<file path="src/rtl/scanout_pkg.sv">
// Shared timing constants, colour types and colour-map helpers for the VRAM scanout block.
// The optional palette is enabled with the SCANOUT_PALETTE_EN macro.
package scanout_pkg;

   localparam int H_ACTIVE_DEF = 640;
   localparam int H_FP_DEF     = 16;
   localparam int H_SYNC_DEF   = 96;
   localparam int H_BP_DEF     = 48;
   localparam int V_ACTIVE_DEF = 480;
   localparam int V_FP_DEF     = 10;
   localparam int V_SYNC_DEF   = 2;
   localparam int V_BP_DEF     = 33;

   localparam int H_TOTAL = H_ACTIVE_DEF + H_FP_DEF + H_SYNC_DEF + H_BP_DEF;
   localparam int V_TOTAL = V_ACTIVE_DEF + V_FP_DEF + V_SYNC_DEF + V_BP_DEF;

   typedef logic [11:0] rgb12_t;

   // Per-pixel control travelling down the scanout pipeline with the beam.
   typedef struct packed {
      logic vld;
      logic sx0;
      logic win;
      logic de;
      logic hs;
      logic vs;
      logic fs;
   } pix_ctl_t;

   localparam pix_ctl_t PIX_CTL_IDLE = '{vld: 1'b0, sx0: 1'b0, win: 1'b0, de: 1'b0,
                                         hs: 1'b1, vs: 1'b1, fs: 1'b0};

   function automatic rgb12_t irgb_map(input logic [3:0] idx);
      logic [3:0] on_lvl;
      logic [3:0] off_lvl;
      on_lvl  = idx[3] ? 4'hF : 4'hA;
      off_lvl = idx[3] ? 4'h5 : 4'h0;
      return {idx[2] ? on_lvl : off_lvl,
              idx[1] ? on_lvl : off_lvl,
              idx[0] ? on_lvl : off_lvl};
   endfunction

   function automatic rgb12_t grey_ramp(input logic [3:0] idx);
      return {idx, idx, idx};
   endfunction

endpackage

</file>
<file path="src/rtl/vga_timing.sv">
// Beam position counters with sync and active-area flags for the current position.
module vga_timing
   import scanout_pkg::*;
#(
   parameter int H_ACTIVE = H_ACTIVE_DEF,
   parameter int H_FP     = H_FP_DEF,
   parameter int H_SYNC   = H_SYNC_DEF,
   parameter int H_BP     = H_BP_DEF,
   parameter int V_ACTIVE = V_ACTIVE_DEF,
   parameter int V_FP     = V_FP_DEF,
   parameter int V_SYNC   = V_SYNC_DEF,
   parameter int V_BP     = V_BP_DEF
) (
   input  logic       clk_i,
   input  logic       rst_n_i,
   output logic [9:0] h_o,
   output logic [9:0] v_o,
   output logic [9:0] h_next_o,
   output logic [9:0] v_next_o,
   output logic       line_end_o,
   output logic       hsync_o,
   output logic       vsync_o,
   output logic       active_o,
   output logic       frame_first_o
);

   localparam int H_TOT    = H_ACTIVE + H_FP + H_SYNC + H_BP;
   localparam int V_TOT    = V_ACTIVE + V_FP + V_SYNC + V_BP;
   localparam int HS_START = H_ACTIVE + H_FP;
   localparam int HS_END   = HS_START + H_SYNC;
   localparam int VS_START = V_ACTIVE + V_FP;
   localparam int VS_END   = VS_START + V_SYNC;

   logic [9:0] h_q, h_d;
   logic [9:0] v_q, v_d;
   logic       line_end_s;

   // Next beam position: h wraps at end of line, v advances only on line wrap.
   always_comb begin
      h_d        = h_q;
      v_d        = v_q;
      line_end_s = (h_q == 10'(H_TOT - 1));
      if (line_end_s) begin
         h_d = 10'd0;
         if (v_q == 10'(V_TOT - 1)) begin
            v_d = 10'd0;
         end else begin
            v_d = v_q + 10'd1;
         end
      end else begin
         h_d = h_q + 10'd1;
      end
   end

   // Beam position registers.
   always_ff @(posedge clk_i) begin
      if (!rst_n_i) begin
         h_q <= 10'd0;
         v_q <= 10'd0;
      end else begin
         h_q <= h_d;
         v_q <= v_d;
      end
   end

   assign h_o           = h_q;
   assign v_o           = v_q;
   assign h_next_o      = h_d;
   assign v_next_o      = v_d;
   assign line_end_o    = line_end_s;
   assign hsync_o       = !((int'(h_q) >= HS_START) && (int'(h_q) < HS_END));
   assign vsync_o       = !((int'(v_q) >= VS_START) && (int'(v_q) < VS_END));
   assign active_o      = (int'(h_q) < H_ACTIVE) && (int'(v_q) < V_ACTIVE);
   assign frame_first_o = (h_q == 10'd0) && (v_q == 10'd0);

endmodule

</file>
<file path="src/rtl/vram_scanout.sv">
// VGA scanout of a 128x128 nibble-packed VRAM image, scaled and centred, 3-clock output latency.
// Define SCANOUT_PALETTE_EN for a writable 16-entry palette instead of the fixed IRGB map.
module vram_scanout
   import scanout_pkg::*;
#(
   parameter int     H_ACTIVE   = H_ACTIVE_DEF,
   parameter int     H_FP       = H_FP_DEF,
   parameter int     H_SYNC     = H_SYNC_DEF,
   parameter int     H_BP       = H_BP_DEF,
   parameter int     V_ACTIVE   = V_ACTIVE_DEF,
   parameter int     V_FP       = V_FP_DEF,
   parameter int     V_SYNC     = V_SYNC_DEF,
   parameter int     V_BP       = V_BP_DEF,
   parameter int     SCALE      = 3,
   parameter int     WIN_X      = 128,
   parameter int     WIN_Y      = 48,
   parameter rgb12_t BORDER_RGB = 12'h000
) (
   input  logic        clk,
   input  logic        rst_n,
   output logic [12:0] vram_addr,
   input  logic [7:0]  vram_data,
   input  logic        pal_we,
   input  logic [3:0]  pal_idx,
   input  logic [11:0] pal_rgb,
   output logic        hsync,
   output logic        vsync,
   output logic        de,
   output logic [11:0] rgb,
   output logic        frame_start
);

   localparam int         WIN_W   = 128 * SCALE;
   localparam logic [1:0] SUB_MAX = 2'(SCALE - 1);

   logic [9:0] h_s, v_s, h_nxt_s, v_nxt_s;
   logic       line_end_s, hs_s, vs_s, act_s, first_s;

   vga_timing #(
      .H_ACTIVE (H_ACTIVE), .H_FP (H_FP), .H_SYNC (H_SYNC), .H_BP (H_BP),
      .V_ACTIVE (V_ACTIVE), .V_FP (V_FP), .V_SYNC (V_SYNC), .V_BP (V_BP)
   ) u_timing (
      .clk_i         (clk),
      .rst_n_i       (rst_n),
      .h_o           (h_s),
      .v_o           (v_s),
      .h_next_o      (h_nxt_s),
      .v_next_o      (v_nxt_s),
      .line_end_o    (line_end_s),
      .hsync_o       (hs_s),
      .vsync_o       (vs_s),
      .active_o      (act_s),
      .frame_first_o (first_s)
   );

   logic [1:0]  hsub_q, hsub_d, vsub_q, vsub_d;
   logic [6:0]  sx_q, sx_d, sy_q, sy_d;
   logic [12:0] addr_q, addr_d;
   logic        in_win_s;
   pix_ctl_t    s0_s, s1_q, s2_q;
   logic [3:0]  nib_s;
   rgb12_t      map_s, rgb_q, rgb_d;
   logic        de_q, hs_q, vs_q, fs_q;

   // Source coordinates for the current beam position; reloaded as the next position enters the window.
   always_comb begin
      hsub_d = hsub_q;
      sx_d   = sx_q;
      vsub_d = vsub_q;
      sy_d   = sy_q;
      if (h_nxt_s == 10'(WIN_X)) begin
         hsub_d = 2'd0;
         sx_d   = 7'd0;
      end else if (hsub_q == SUB_MAX) begin
         hsub_d = 2'd0;
         sx_d   = sx_q + 7'd1;
      end else begin
         hsub_d = hsub_q + 2'd1;
      end
      if (!line_end_s) begin
         vsub_d = vsub_q;
      end else if (v_nxt_s == 10'(WIN_Y)) begin
         vsub_d = 2'd0;
         sy_d   = 7'd0;
      end else if (vsub_q == SUB_MAX) begin
         vsub_d = 2'd0;
         sy_d   = sy_q + 7'd1;
      end else begin
         vsub_d = vsub_q + 2'd1;
      end
   end

   // S0 control word and the VRAM address, which holds outside the window.
   always_comb begin
      in_win_s = (int'(h_s) >= WIN_X) && (int'(h_s) < WIN_X + WIN_W) &&
                 (int'(v_s) >= WIN_Y) && (int'(v_s) < WIN_Y + WIN_W);
      s0_s     = PIX_CTL_IDLE;
      s0_s.vld = 1'b1;
      s0_s.sx0 = sx_q[0];
      s0_s.win = in_win_s;
      s0_s.de  = act_s;
      s0_s.hs  = hs_s;
      s0_s.vs  = vs_s;
      s0_s.fs  = first_s;
      if (in_win_s) begin
         addr_d = {sy_q, sx_q[6:1]};
      end else begin
         addr_d = addr_q;
      end
   end

`ifdef SCANOUT_PALETTE_EN
   rgb12_t pal_q [16];

   // Palette register file; a write is visible to the colour stage on the following clock.
   always_ff @(posedge clk) begin
      if (!rst_n) begin
         for (int i = 0; i < 16; i++) begin
            pal_q[i] <= grey_ramp(4'(i));
         end
      end else if (pal_we) begin
         pal_q[pal_idx] <= pal_rgb;
      end
   end
`else
   logic unused_pal_s;
   assign unused_pal_s = ^{pal_we, pal_idx, pal_rgb};
`endif

   // S3 nibble unpack and colour selection.
   always_comb begin
      if (s2_q.sx0) begin
         nib_s = vram_data[7:4];
      end else begin
         nib_s = vram_data[3:0];
      end
`ifdef SCANOUT_PALETTE_EN
      map_s = pal_q[nib_s];
`else
      map_s = irgb_map(nib_s);
`endif
      if (!(s2_q.vld && s2_q.de)) begin
         rgb_d = 12'h000;
      end else if (s2_q.win) begin
         rgb_d = map_s;
      end else begin
         rgb_d = BORDER_RGB;
      end
   end

   // Window counters, address stage and delay line to the registered outputs.
   always_ff @(posedge clk) begin
      if (!rst_n) begin
         hsub_q <= 2'd0;
         sx_q   <= 7'd0;
         vsub_q <= 2'd0;
         sy_q   <= 7'd0;
         addr_q <= 13'd0;
         s1_q   <= PIX_CTL_IDLE;
         s2_q   <= PIX_CTL_IDLE;
         rgb_q  <= 12'h000;
         de_q   <= 1'b0;
         hs_q   <= 1'b1;
         vs_q   <= 1'b1;
         fs_q   <= 1'b0;
      end else begin
         hsub_q <= hsub_d;
         sx_q   <= sx_d;
         vsub_q <= vsub_d;
         sy_q   <= sy_d;
         addr_q <= addr_d;
         s1_q   <= s0_s;
         s2_q   <= s1_q;
         rgb_q  <= rgb_d;
         de_q   <= s2_q.vld & s2_q.de;
         hs_q   <= s2_q.hs;
         vs_q   <= s2_q.vs;
         fs_q   <= s2_q.vld & s2_q.fs;
      end
   end

   assign vram_addr   = addr_q;
   assign rgb         = rgb_q;
   assign de          = de_q;
   assign hsync       = hs_q;
   assign vsync       = vs_q;
   assign frame_start = fs_q;

endmodule
</file>
<file path="config.mk">
export PLATFORM = ihp-sg13g2
export DESIGN_NAME = vram_scanout
export DESIGN_NICKNAME = d
export VERILOG_FILES = /design/src/rtl/scanout_pkg.sv /design/src/rtl/vga_timing.sv /design/src/rtl/vram_scanout.sv
export SDC_FILE = /design/constraint.sdc
export NUM_CORES = 1
export LEC_CHECK = 0
export ABC_AREA = 1
export ABC_CLOCK_PERIOD_IN_PS = 3200
export BUFFER_PORTS_ARGS = -buffer_cell sg13g2_buf_4
export CAP_MARGIN = 15
export CORE_ASPECT_RATIO = 2
export CORE_MARGIN = 25
export CORE_UTILIZATION = 60
export DETAILED_ROUTE_END_ITERATION = 10
export PLACE_DENSITY = 0.86
export SKIP_CTS_REPAIR_TIMING = 1
export SYNTH_ARGS = -nofsm -noshare
export SYNTH_HDL_FRONTEND = slang
export SYNTH_SLANG_ARGS = --single-unit
</file>
<file path="constraint.sdc">
create_clock -name clk -period 3.2 [get_ports clk]
set_clock_uncertainty 0.2 [all_clocks]
set_input_delay 0.32 -clock clk [delete_from_list [all_inputs] [get_ports clk]]
set_output_delay 0.32 -clock clk [all_outputs]
set_load 0.05 [all_outputs]
</file>
==> results.txt, run 1 <==
* Hold Path Depth: 3
- Part of the total power dissipated in sequential elements: 53.1%
- Min Tclk post-route: 2.36 ns
* Count of yosys warnings during synthesis: 1
- Fraction of the mapped netlist area in compound gates: 6.42%
- After synthesis the netlist holds a flip-flop and latch count of 73.
* Share of the clock period used by the worst path: 73.7%
- Once layout is complete, the utilization of the core stands at 79.3%.
- For this design, the sink count on the clock tree is 73.
* Final global-route overflow total: 0
- Buffer cell driving the clock tree root: sg13g2_buf_8
* Via count: 2984
* Area added between synthesis and finish: 28.8%
* Full die area: 24000 um^2
- Setup violations remaining at the end of the flow were counted as 0.
- Summing internal, switching and leakage power gives ~2300 uW.
* # port buffers: 38
- After synthesis, flip-flops and latches occupy 56.2% of the total area.
* Fmax: 424 MHz
- Count of standard-cell rows: 38
- In this run, the combinational gates consume 1.8% of the power.
- Total power divided by cell area: around 290 nW/um^2
* Area taken by flip-flops and latches: 3580 um^2
* Vias per cell: roughly 5.4
- Total wirelength of the detailed-routed design: 11300 um
- After legalization and detailed placement, the total HPWL measured between 8000 and 9000 um.
* Inserted Diodes: 0
* Num ports: 56
- Worst Setup Path Type: flip-flop to flip-flop
- STA classifies the critical path startpoint as a flip-flop.
* Number of cells on the worst reg-to-reg path: 16
- The final max-slew violation count was 0.
- Average cell area after synthesis: 15.2 um^2
* Power dissipated by switching net loads: 334 uW
- Max Cap Violations: 0
- Area of the multi-input gates: 2280 um^2
- Critical path data required time: 3.16 ns
* Count of unresolved DRC violations after routing: 0
- Simple-gate share of the synthesized area: 27.4%
- Longest Clk Path Bufs: 2
- Capture point of the critical path: sy_q[1]$_SDFFE_PN0P_
* Share of cells above drive strength 1: 11.6%
- Net switching is 14.3% of the power.
- Int Pwr: between 2000 and 2500 uW
* Number of max-fanout violations in the final report: 1
- Of all nets on the critical path, the largest fanout is 8.
- The endpoint identified for the worst register-to-register timing path is sy_q[1]$_SDFFE_PN0P_.
- Worst rel slew slack: between 80% and 90%
- The worst setup path is captured at a flip-flop.
- Core Region: 10300 um^2
- Clock power share: approximately 45%
- At the pin with the least slew margin, the transition time is 0.306 ns.
- The layout has 409 filler cells.
- Leakage power: 0.195 uW
- Routability-driven placement finished with a final weighted congestion of 0.532.
* Slack of the worst reg-to-reg path: 0.84 ns
* Number of design-rule violations left by the first detailed-router iteration: 301
- Effective utilization at floorplan: 61.5%
- The critical path starts at u_timing.h_o[0]$_SDFF_PN0_.
- TritonCTS created 17 clock buffers.
- Count of endpoints failing hold in the final timing report: 0
* Gate count after technology mapping: 420
- CTS built an H-tree with a depth of 4.
- Outcome: complete, but fails checks
- In this run the vertical extent of the chip is between 150 and 200 um.
* Fraction of synthesized cell area in xor and xnor cells: 2.05%
* TritonCTS clock tree: done
* Source-to-sink clock delay at the later pin of the worst-skew pair: 0.29 ns
* Post-layout instance count excluding filler cells: between 500 and 600
* Worst EP arrival: 2.31 ns
- The die is 123 um wide.
- sg13g2_dfrbpq_1 takes more of the synthesized area than any other cell.
- Total standard cell area after synthesis: 6360 um^2
- In this run, distinct cell masters in the synthesized netlist total 24.
* Total negative setup slack: 0 ns
- Detailed-routing iteration count for the pre-antenna-repair pass: 5
* RSZ-0062 raised after global routing: false
* Residual antenna-violating net count after detailed routing: 0
- The initial antenna violation count is 0.
- The number of global-route vias before repair was about 2800.
* Area contributors post-synth: sg13g2_dfrbpq_1 56%, sg13g2_nand2_1 7.4%, sg13g2_inv_1 5.3%
* Pin count of the biggest net entering global routing: 17
* Clock transition at the register clock pins on the worst setup and hold paths after CTS: 0.03 ns
* Combinational family with the most area after synthesis: simple AND/OR/NAND/NOR gates
* Combined global-route utilization of all metal layers: 6.90%
- VDD sags by at most 2.18 mV.
- The checks that failed: max-fanout violations.
- TAP cells: 0
- The top cell type by area accounts for a little under three fifths of the synthesized area.
* Hold Path Class: primary input to flip-flop
- The first global-routing pass estimated 18600 um of wire.
* Number of placed cells counting well taps: 525
* Average wire length per cell after detail routing: 20.5 um
- The net count of the finished layout is around 570.
* Share of synthesized area spent on multiplexers: 0%
- The worst register-to-register path begins at u_timing.h_o[0]$_SDFF_PN0_.
power groups by stage:
stage / combinational (uW) / clock, uW / sequential, uW
after floorplan: 25.2 / 0 / 1250
after global placement: 36.7 / 0 / 1250
after detailed placement: 37.7 / 0 / 1250
after CTS: 39.1 / 1070 / 1240
after global routing: 48.2 / 1100 / 1240
final: 41.8 / 1060 / 1240
synth_stat cells:
cell type and n:
sg13g2_a21oi_1 24, sg13g2_and3_1 2, sg13g2_buf_1 18, sg13g2_buf_4 1
sg13g2_dfrbpq_1 73, sg13g2_inv_1 62, sg13g2_inv_2 2, sg13g2_nand2_1 65
sg13g2_nand2_2 4, sg13g2_nand2b_1 5, sg13g2_nand3_1 35, sg13g2_nand3b_1 2
sg13g2_nand4_1 3, sg13g2_nor2_1 45, sg13g2_nor2_2 1, sg13g2_nor2b_1 17
sg13g2_nor2b_2 1, sg13g2_nor3_1 24, sg13g2_nor3_2 1, sg13g2_nor4_1 4
sg13g2_o21ai_1 21, sg13g2_tiehi 1, sg13g2_xnor2_1 7, sg13g2_xor2_1 2
critical path, stage by stage, from the launching register on:
cell	delay [ns]
sg13g2_dfrbpq_1	0.21
sg13g2_nand2_2	0.08
sg13g2_nor2b_2	0.08
sg13g2_nand3_1	0.20
sg13g2_nor2_2	0.14
sg13g2_inv_2	0.10
sg13g2_nand2_1	0.07
sg13g2_nand3_1	0.12
sg13g2_nor2_1	0.08
sg13g2_nand3_1	0.10
sg13g2_nor2b_1	0.07
sg13g2_nand3_1	0.27
sg13g2_nand2_2	0.17
sg13g2_nand2_2	0.13
sg13g2_nand2_1	0.06
sg13g2_nand2_1	0.06
sg13g2_nor2b_1	0.07
state kept, by name, indices dropped and copies added, names as in the netlist:
signal,flops
s1_q,7
sx_q,7
hsub_q,2
hsync,1
sy_q,7
vsub_q,2
frame_start,1
u_timing.v_o,10
u_timing.h_o,10
vsync,1
de,1
vram_addr,13
rgb,4
s2_q,7
cell usage in the layout, fill, tap and decap left out, types with 2 or more instances in the layout:
cell              n
sg13g2_xor2_1     2
sg13g2_nand2_2    4
sg13g2_buf_4     38
sg13g2_tiehi     73
sg13g2_buf_1     14
sg13g2_nand2b_1   5
sg13g2_buf_16    16
sg13g2_a21oi_1   24
sg13g2_nand3_1   35
sg13g2_dfrbpq_1  73
sg13g2_inv_1     69
sg13g2_nor4_1     4
sg13g2_xnor2_1    7
sg13g2_o21ai_1   21
sg13g2_nand4_1    3
sg13g2_nand3b_1   2
sg13g2_nand2_1   65
sg13g2_and3_1     2
sg13g2_nor2b_1   17
sg13g2_nor3_1    24
sg13g2_nor2_1    45
sg13g2_inv_2      2
through the flow:
stage	setup WS (ns)	instance area (um^2)	hold WS [ns]
2_1_floorplan	1.39	6890	0.0370
3_3_place_gp	0.949	7390	0.0449
3_5_place_dp	0.878	7390	0.0472
4_1_cts	0.829	8180	-0.0702
5_1_grt	0.551	8200	0.00457
6_report	0.842	8200	0.0314
routing by layer:
| layer | vias up | wire length (um) | global-route usage [%] |
|---|---|---|---|
| Metal3 | 131 | 3500 | 7.53 |
| Metal5 | - | 3 | 0 |
| Metal1 | 1577 | - | - |
| Metal2 | 1274 | 7060 | 21.6 |
| Metal4 | 2 | 695 | 0.228 |
cell families after synthesis:
family                    after synthesis
and+or+nand+nor                       209
xor gates and xnor gates                9
other                                   1
buffers and inverters                  83
AOI/OAI and AO/OA                      45
DFF                                    73
worst min path at each step:
stage	start	to	slack, ns
6_report	vram_data[6]	rgb[9]$_SDFF_PN0_	0.03
5_1_grt	vram_data[6]	rgb[9]$_SDFF_PN0_	0.005
4_1_cts	rst_n	s1_q[6]$_DFF_P_	-0.07
3_5_place_dp	s1_q[0]$_SDFF_PN0_	s2_q[0]$_SDFF_PN0_	0.05
3_3_place_gp	s1_q[0]$_SDFF_PN0_	s2_q[0]$_SDFF_PN0_	0.04
2_1_floorplan	hsub_q[0]$_SDFF_PP0_	hsub_q[0]$_SDFF_PP0_	0.04
cell type report:
cell class | count | area share (%)
flip-flops and latches | 73 | 43.6
multi-input cells | 263 | 27.8
clock buffers | 17 | 9.14
repair buffers | 53 | 8.17
tie cells | 73 | 6.46
inverters | 64 | 4.29
clock inverters | 7 | 0.465
(Power assumes the default switching activity.)
==> run 2, diff against run 1 <==
ABC_CLOCK_PERIOD_IN_PS = 2000   (was 3200)
CORE_UTILIZATION = 51   (was 60)
PLACE_DENSITY = 0.77   (was 0.86)
clock period = 2 ns   (was 3.2 ns; I/O delays follow)
==> run 2 against run 1 <==
  * The run ends with max-fanout violations, negative setup slack unresolved
  * Critical path depth unchanged
  * Clock power rose by 58%
  * Fmax increased by 18%
  * Sequential cell count did not move
  * Via count increased by 3.2%
  * Count of clock-buffer cells in the layout did not move
  * Wire length up 4.2%
  * Sequential share of layout area shrank 1.8 points
  * Combinational power grew 87%
  * Register-to-register slack worse by 0.84 ns
  * Worst setup slack worse by 0.84 ns
  * Critical path type unchanged
  * Critical endpoint is now sy_q[2]$_SDFFE_PN0P_
  * Largest cell class unchanged
==> results.txt, run 2 (same netlist as run 1, synthesis figures left out) <==
- For this configuration, the core starts out at a cell density of 52.5%.
- Summed over all layers, the global routing overflow is 0.
- The final max-slew violation count was 0.
- In the global route stage, overall resource usage came out at 6.02%.
* Vias per cell: 5.26
- Worst VDD drop: 3.74 mV
* Die height: 208 um
- Critical path data required time: 1.96 ns
- Max Cap Violations: 0
- 56 I/O pins were placed.
- Filler cell count in the final layout: 558
- Detailed Place HPWL: ~8400 um
- Clock-pin slew was measured on the worst setup and hold paths at 0.03 ns.
- Setup slack on the critical path of the routed design comes to -0.000158 ns.
- Antenna violations before repair: 0
- Fmax: 500 MHz
- Most frequent cells in the layout: 73 x sg13g2_tiehi, 69 x sg13g2_dfrbpq_1, 67 x sg13g2_inv_1
- STA puts the critical path data arrival time at 1.96 ns.
* Vias in the first global route: between 2000 and 3000
- Hold Path Class: primary input to flip-flop
* # port buffers: 38
- Along the worst path, the maximum fanout reaches 6.
- In this run the clock root is driven by a sg13g2_buf_8.
* Full die area: about 27000 um^2
* Detailed-routing iteration count for the pre-antenna-repair pass: 4
- The detailed router finished its first iteration with 262 violations.
- Residual antenna-violating net count after detailed routing: 0
- Transition time of the tightest slew-check pin: approximately 0.22 ns
- After floorplanning, the core was divided into 41 placement rows.
* Violations in the final reports: max-fanout violations, negative setup slack
- Via count: 3078
* Post-route worst hold slack: 0.0113 ns
- For this design the static power due to leakage is 0.283 uW.
- Worst Setup Path Type: flip-flop to flip-flop
- Dividing the detail-routed wire length by the instance count gives ~20 um.
- Min Tclk post-route: 2.00 ns
* RSZ-0062 raised after global routing: true
- The number of hold-slack violations in the final timing report was 0.
- Count of unresolved DRC violations after routing: 0
- Pin count of the biggest net entering global routing: 17
* Area added between synthesis and finish: 34.7%
- Leaving out fill and tap cells, the most frequent cell in the layout is sg13g2_tiehi.
* Routability congestion estimate from global placement: 0.523
- Worst rel slew slack: roughly nine tenths
- Endpoint kind of the worst setup timing path: flip-flop
- The max-fanout violation count came to 1.
- Share of the clock period used by the worst path: 100%
- Longest Clk Path Bufs: 2
- Net count of the finished layout: 607
- Share of cells above drive strength 1: roughly 14%
* Endpoints failing setup: 1
- Die width: 129 um
- Inserted Diodes: 0
- TritonCTS built the clock tree.
- The total area inside the core boundary comes to about 12000 um^2.
* Startpoint kind of the worst setup timing path: flip-flop
* Source-to-sink clock delay at the later pin of the worst-skew pair: ~0.29 ns
- Total wirelength of the detailed-routed design: 11700 um
* Max reg flops: 13
* Clock Sink Count: 73
- First-pass GRT wire length: 17600 um
- Power, Total: 3750 uW
- Dividing total power by cell area gives a power density of approximately 440 nW/um^2.
* TAP cells: 0
* Outcome: complete, but fails checks
- In this run, CTS created clock tree buffers numbering 17.
- H-tree Lvls: 4
-- run 2: area by class of cell --
type / instances / area, um^2 / share of cell area, %
flip-flops and latches: 73 / 3580 / 41.8
multi-input cells: 263 / 2320 / 27.0
repair buffers: 88 / 998 / 11.6
clock buffers: 17 / 749 / 8.74
tie cells: 73 / 530 / 6.18
inverters: 64 / 356 / 4.15
clock inverters: 7 / 38.1 / 0.444
-- run 2: worst paths after layout --
path | depth (start not counted) | slack [ns] | start | endpoint
worst max-delay path | 16 | -0.0002 | u_timing.h_o[2]$_SDFF_PN0_ | sy_q[2]$_SDFFE_PN0P_
worst min-delay path | 4 | 0.01 | vram_data[3] | rgb[10]$_SDFF_PN0_
worst min register to register | 2 | 0.05 | s1_q[0]$_SDFF_PN0_ | s2_q[0]$_SDFF_PN0_
worst max register to register | 16 | -0.0002 | u_timing.h_o[2]$_SDFF_PN0_ | sy_q[2]$_SDFFE_PN0P_
-- run 2: power by group --
part,switching (uW),internal (uW)
Combinational,46.8,31.3
Sequential,6.25,1980
Clock,481,1200
Total,534,3210
-- run 2: metal layers --
metal / routed length (um) / GRT usage [%]
Metal2: 6990 / 17.7
Metal3: 4230 / 7.50
Metal4: 508 / 0
Metal5: 0 / 0
-- run 2: metrics by stage --
step / area (um^2) / util (%) / setup slack, ns / cells / setup TNS (ns)
2_1_floorplan: 6890 / - / 0.190 / 492 / 0
3_3_place_gp: 7560 / 62.4 / 0.0617 / 548 / 0
3_5_place_dp: 7560 / 62.4 / 0.0192 / 548 / 0
4_1_cts: 8350 / 68.9 / -0.0331 / 572 / -0.114
5_1_grt: 8570 / 70.7 / -0.100 / 585 / -0.967
6_report: 8570 / 70.7 / -0.000158 / 585 / -0.000158
-- run 2: critical path, stage by stage, from the launching register on --
cell and delay (ns):
sg13g2_dfrbpq_1 0.20, sg13g2_nor2b_2 0.13, sg13g2_nand3_1 0.11, sg13g2_buf_4 0.11, sg13g2_nor2_2 0.10, sg13g2_nand3_1 0.15, sg13g2_nand2_1 0.08, sg13g2_nand2_2 0.06
sg13g2_nor2_2 0.05, sg13g2_nand3_1 0.08, sg13g2_nor2b_1 0.07, sg13g2_nand3_1 0.13, sg13g2_nand2_2 0.11, sg13g2_nand2_2 0.11, sg13g2_nand2_1 0.05, sg13g2_nand2_1 0.06
sg13g2_nor2b_1 0.06
==> run 3, diff against run 2 <==
SYNTH_HIERARCHICAL = 1   (was unset)
==> run 3 against run 2 <==
  * The flow still finishes with violations (max-fanout violations, negative setup slack)
  * Via count fell by 3.6%
  * Wire length fell by 4.2%
  * Register-to-register slack got worse by 0.02 ns
  * Worst hold slack improved by 0.038 ns
  * Utilization rose by 0.55 points
  * Cell count fell by 0.34%
  * Combinational power rose by 14%
  * Global-route usage fell by 0.20 points
  * Power rose by 0.47%
  * Clock power barely moved
  * First-iteration DRC count fell by 36%
  * Critical path depth fell by 1
  * Largest power group unchanged
==> results.txt, run 3 <==
- The initial antenna violation count was 0.
- Buffer cell driving the clock tree root: sg13g2_buf_8
- Number of design-rule violations left by the first detailed-router iteration: 167
* Yosys reg bits: 73
- TritonCTS clock tree: done
* Hold Path Class: flip-flop to flip-flop
- After detailed routing, the total wire length is 11200 um.
- Metal4 wire len: approximately 600 um
* Number of max-fanout violations in the final report: 1
- Min Tclk post-route: around 2.0 ns
- Area contributors post-synth: sg13g2_dfrbpq_1 56%, sg13g2_nor2_1 5.6%, sg13g2_inv_1 5.1%
* Inserted Diodes: 0
- Combinational family with the most area after synthesis: simple AND/OR/NAND/NOR gates
* Source-to-sink clock delay at the later pin of the worst-skew pair: 0.29 ns
* # port buffers: 38
- The worst setup path is launched from a flip-flop.
* First-pass GRT wire length: between 15000 and 20000 um
* Post-layout instance count excluding filler cells: around 600
- Longest Clk Path Bufs: 2
- RSZ-0062 raised after global routing: true
* Area added between synthesis and finish: 35.2%
* Violations in the final reports: max-fanout violations, negative setup slack
* Number of placed cells counting well taps: approximately 540
- The initial utilization of the core area, before any placement, comes to a little over half.
* Vias per cell: 5.09
* Count of endpoints failing hold in the final timing report: 0
- Share of cells above drive strength 1: 18.5%
- Total negative setup slack: -0.0549 ns
- In this run, CTS created clock tree buffers numbering 17.
* Fraction of the mapped netlist area in compound gates: 6.77%
- Core Region: ~12000 um^2
- Via count: 2967
- Max-cap violations in this run came to 0.
* Setup WS post-layout: -0.0183 ns
- In the layout the commonest cells are 73 x sg13g2_tiehi, 72 x sg13g2_dfrbpq_1, 65 x sg13g2_inv_1.
* Die width: 129 um
- Transition time of the tightest slew-check pin: roughly 0.27 ns
- Fill cells in the final layout number 565.
* Most common cell after layout, fill and taps aside: sg13g2_tiehi
- Net count of the finished layout: 605
- In this run the remaining antenna-violating nets after routing total 0.
- Count of unresolved DRC violations after routing: 0
- Average wire length per cell after detail routing: ~19 um
- Max reg flops: 13
- Wire length on Metal3: between 3000 and 4000 um
- Measured on the finished design, the core utilization comes to 71.3%.
- The worst pin sits at a relative slew slack of 89.4%.
* Final global-route overflow total: 0
* Die height: 209 um
* Setup Slack @ Placement: slightly below 0.06 ns
- The die covers 27000 um^2.
* Gate count after technology mapping: 413
- Average cell area after synthesis: about 16 um^2
- Clock Sink Count: 73
- Of all nets on the critical path, the largest fanout is 5.
* Share of synthesized area spent on multiplexers: 0%
* Detailed-routing iteration count for the pre-antenna-repair pass: 4
* Most frequent cell after synthesis: sg13g2_dfrbpq_1
* Routability congestion estimate from global placement: ~0.52
* Simple-gate share of the synthesized area: 28.0%
- At the worst endpoint, the arrival time is just under 2 ns.
- Clock transition at the register clock pins on the worst setup and hold paths after CTS: 0.03 ns
* Seq/Total Area, Yosys: 55.6%
- Cell area after layout: 8690 um^2
* Num ports: 56
- Among all flip-flop cells after synthesis, the most frequent one is sg13g2_dfrbpq_1.
- Fmax: ~500 MHz
- sg13g2_dfrbpq_1 takes more of the synthesized area than any other cell.
- The worst setup path is of the flip-flop to flip-flop kind.
* Total standard cell area after synthesis: around 6400 um^2
* Fraction of synthesized cell area in xor and xnor cells: 1.58%
- In this run the biggest area consumer among cell types represents a little under three fifths of the synthesized area.
- Sorting the synthesized cells by how often they occur yields 73 x sg13g2_dfrbpq_1, 60 x sg13g2_inv_1, 50 x sg13g2_nor2_1, 37 x sg13g2_nand2_1, 32 x sg13g2_a21oi_1.
- Outcome: complete, but fails checks
* Wire length the detailed router placed on Metal2: 6830 um
* Pins Over Slew Limit: 0
- Total power divided by cell area: 433 nW/um^2
- At the worst endpoint, the required time is 1.97 ns.
* Cell variety after synth: 29
- Entering global routing, the biggest net connects 17 pins.
- Vias in the first global route: 2680
* H-tree Lvls: 4
* Endpoint kind of the worst setup timing path: flip-flop
* Count of standard-cell rows: 41
* TAP cells: 0
* Count of yosys warnings during synthesis: 4
- IR analysis of the VDD net gives a maximum drop of 7.49 mV.
* Leakage power: 0.283 uW
- Share of the clock period used by the worst path: 101%
- Summed over all nets, the half-perimeter wirelength after detailed placement is about 8400 um.
- Post-DP Area: 7600 um^2
* Endpoints failing setup: 5
- Combined global-route utilization of all metal layers: 5.82%
## run 3: kinds of logic after synthesis
| kind of cell | after synthesis |
|---|---|
| flip-flops | 73 |
| other | 2 |
| AND/OR/NAND/NOR | 202 |
| XOR/XNOR | 7 |
| AO/OA/AOI/OAI | 48 |
| buffers and inverters | 81 |
## run 3: worst max-delay path, stage by stage, from the launching register on
cell and delay (ns):
sg13g2_dfrbpq_1 0.19, sg13g2_nand2_2 0.08, sg13g2_nor3_2 0.12, sg13g2_buf_2 0.10, sg13g2_nand3_1 0.12, sg13g2_nor3_2 0.15
sg13g2_nand3_1 0.20, sg13g2_inv_1 0.09, sg13g2_nor2_1 0.05, sg13g2_inv_1 0.04, sg13g2_nand2_2 0.05, sg13g2_nor2_2 0.08
sg13g2_nand3_1 0.16, sg13g2_nand2_2 0.11, sg13g2_nand2_1 0.08, sg13g2_a21oi_1 0.07
## run 3: path summary, 6_finish.rpt
path | depth (start not counted) | slack [ns] | startpoint | endpoint
setup / recovery | 15 | -0.02 | u_timing/h_o[0]$_SDFF_PN0_ | sy_q[4]$_SDFFE_PN0P_
hold / removal | 2 | 0.05 | s1_q[0]$_SDFF_PN0_ | s2_q[0]$_SDFF_PN0_
hold reg to reg | 2 | 0.05 | s1_q[0]$_SDFF_PN0_ | s2_q[0]$_SDFF_PN0_
setup reg to reg | 15 | -0.02 | u_timing/h_o[0]$_SDFF_PN0_ | sy_q[4]$_SDFFE_PN0P_
## run 3: per-stage QoR
| stage | hold slack, ns | power, uW |
|---|---|---|
| after detailed placement | 0.0467 | 2070 |
| after global routing | 0.0583 | 3880 |
| after floorplan | 0.0322 | 2050 |
| final | 0.0498 | 3770 |
| after CTS | -0.148 | 3770 |
| after global placement | 0.0458 | 2070 |
## run 3: layout make-up
class / instances / area [um^2] / area share, %
Timing Repair Buffer: 91 / 1030 / 11.8
Sequential cell: 73 / 3580 / 41.2
Multi-Input combinational cell: 257 / 2390 / 27.5
Clock inverter: 7 / 38.1 / 0.438
Tie cell: 73 / 530 / 6.09
Clock buffer: 17 / 749 / 8.62
Inverter: 65 / 377 / 4.34
## run 3: report_power, final
part	total (uW)	internal, uW	switching, uW
logic	89.2	36.7	52.4
clock network	1690	1210	487
registers	1980	1980	6.23
## run 3: metal layers
layer	track usage, %	up-vias	part of all wire [%]
Metal5	0	-	0
Metal2	16.9	1251	61
Metal3	7.17	88	34
Metal1	-	1628	-
Metal4	0.276	0	5.3
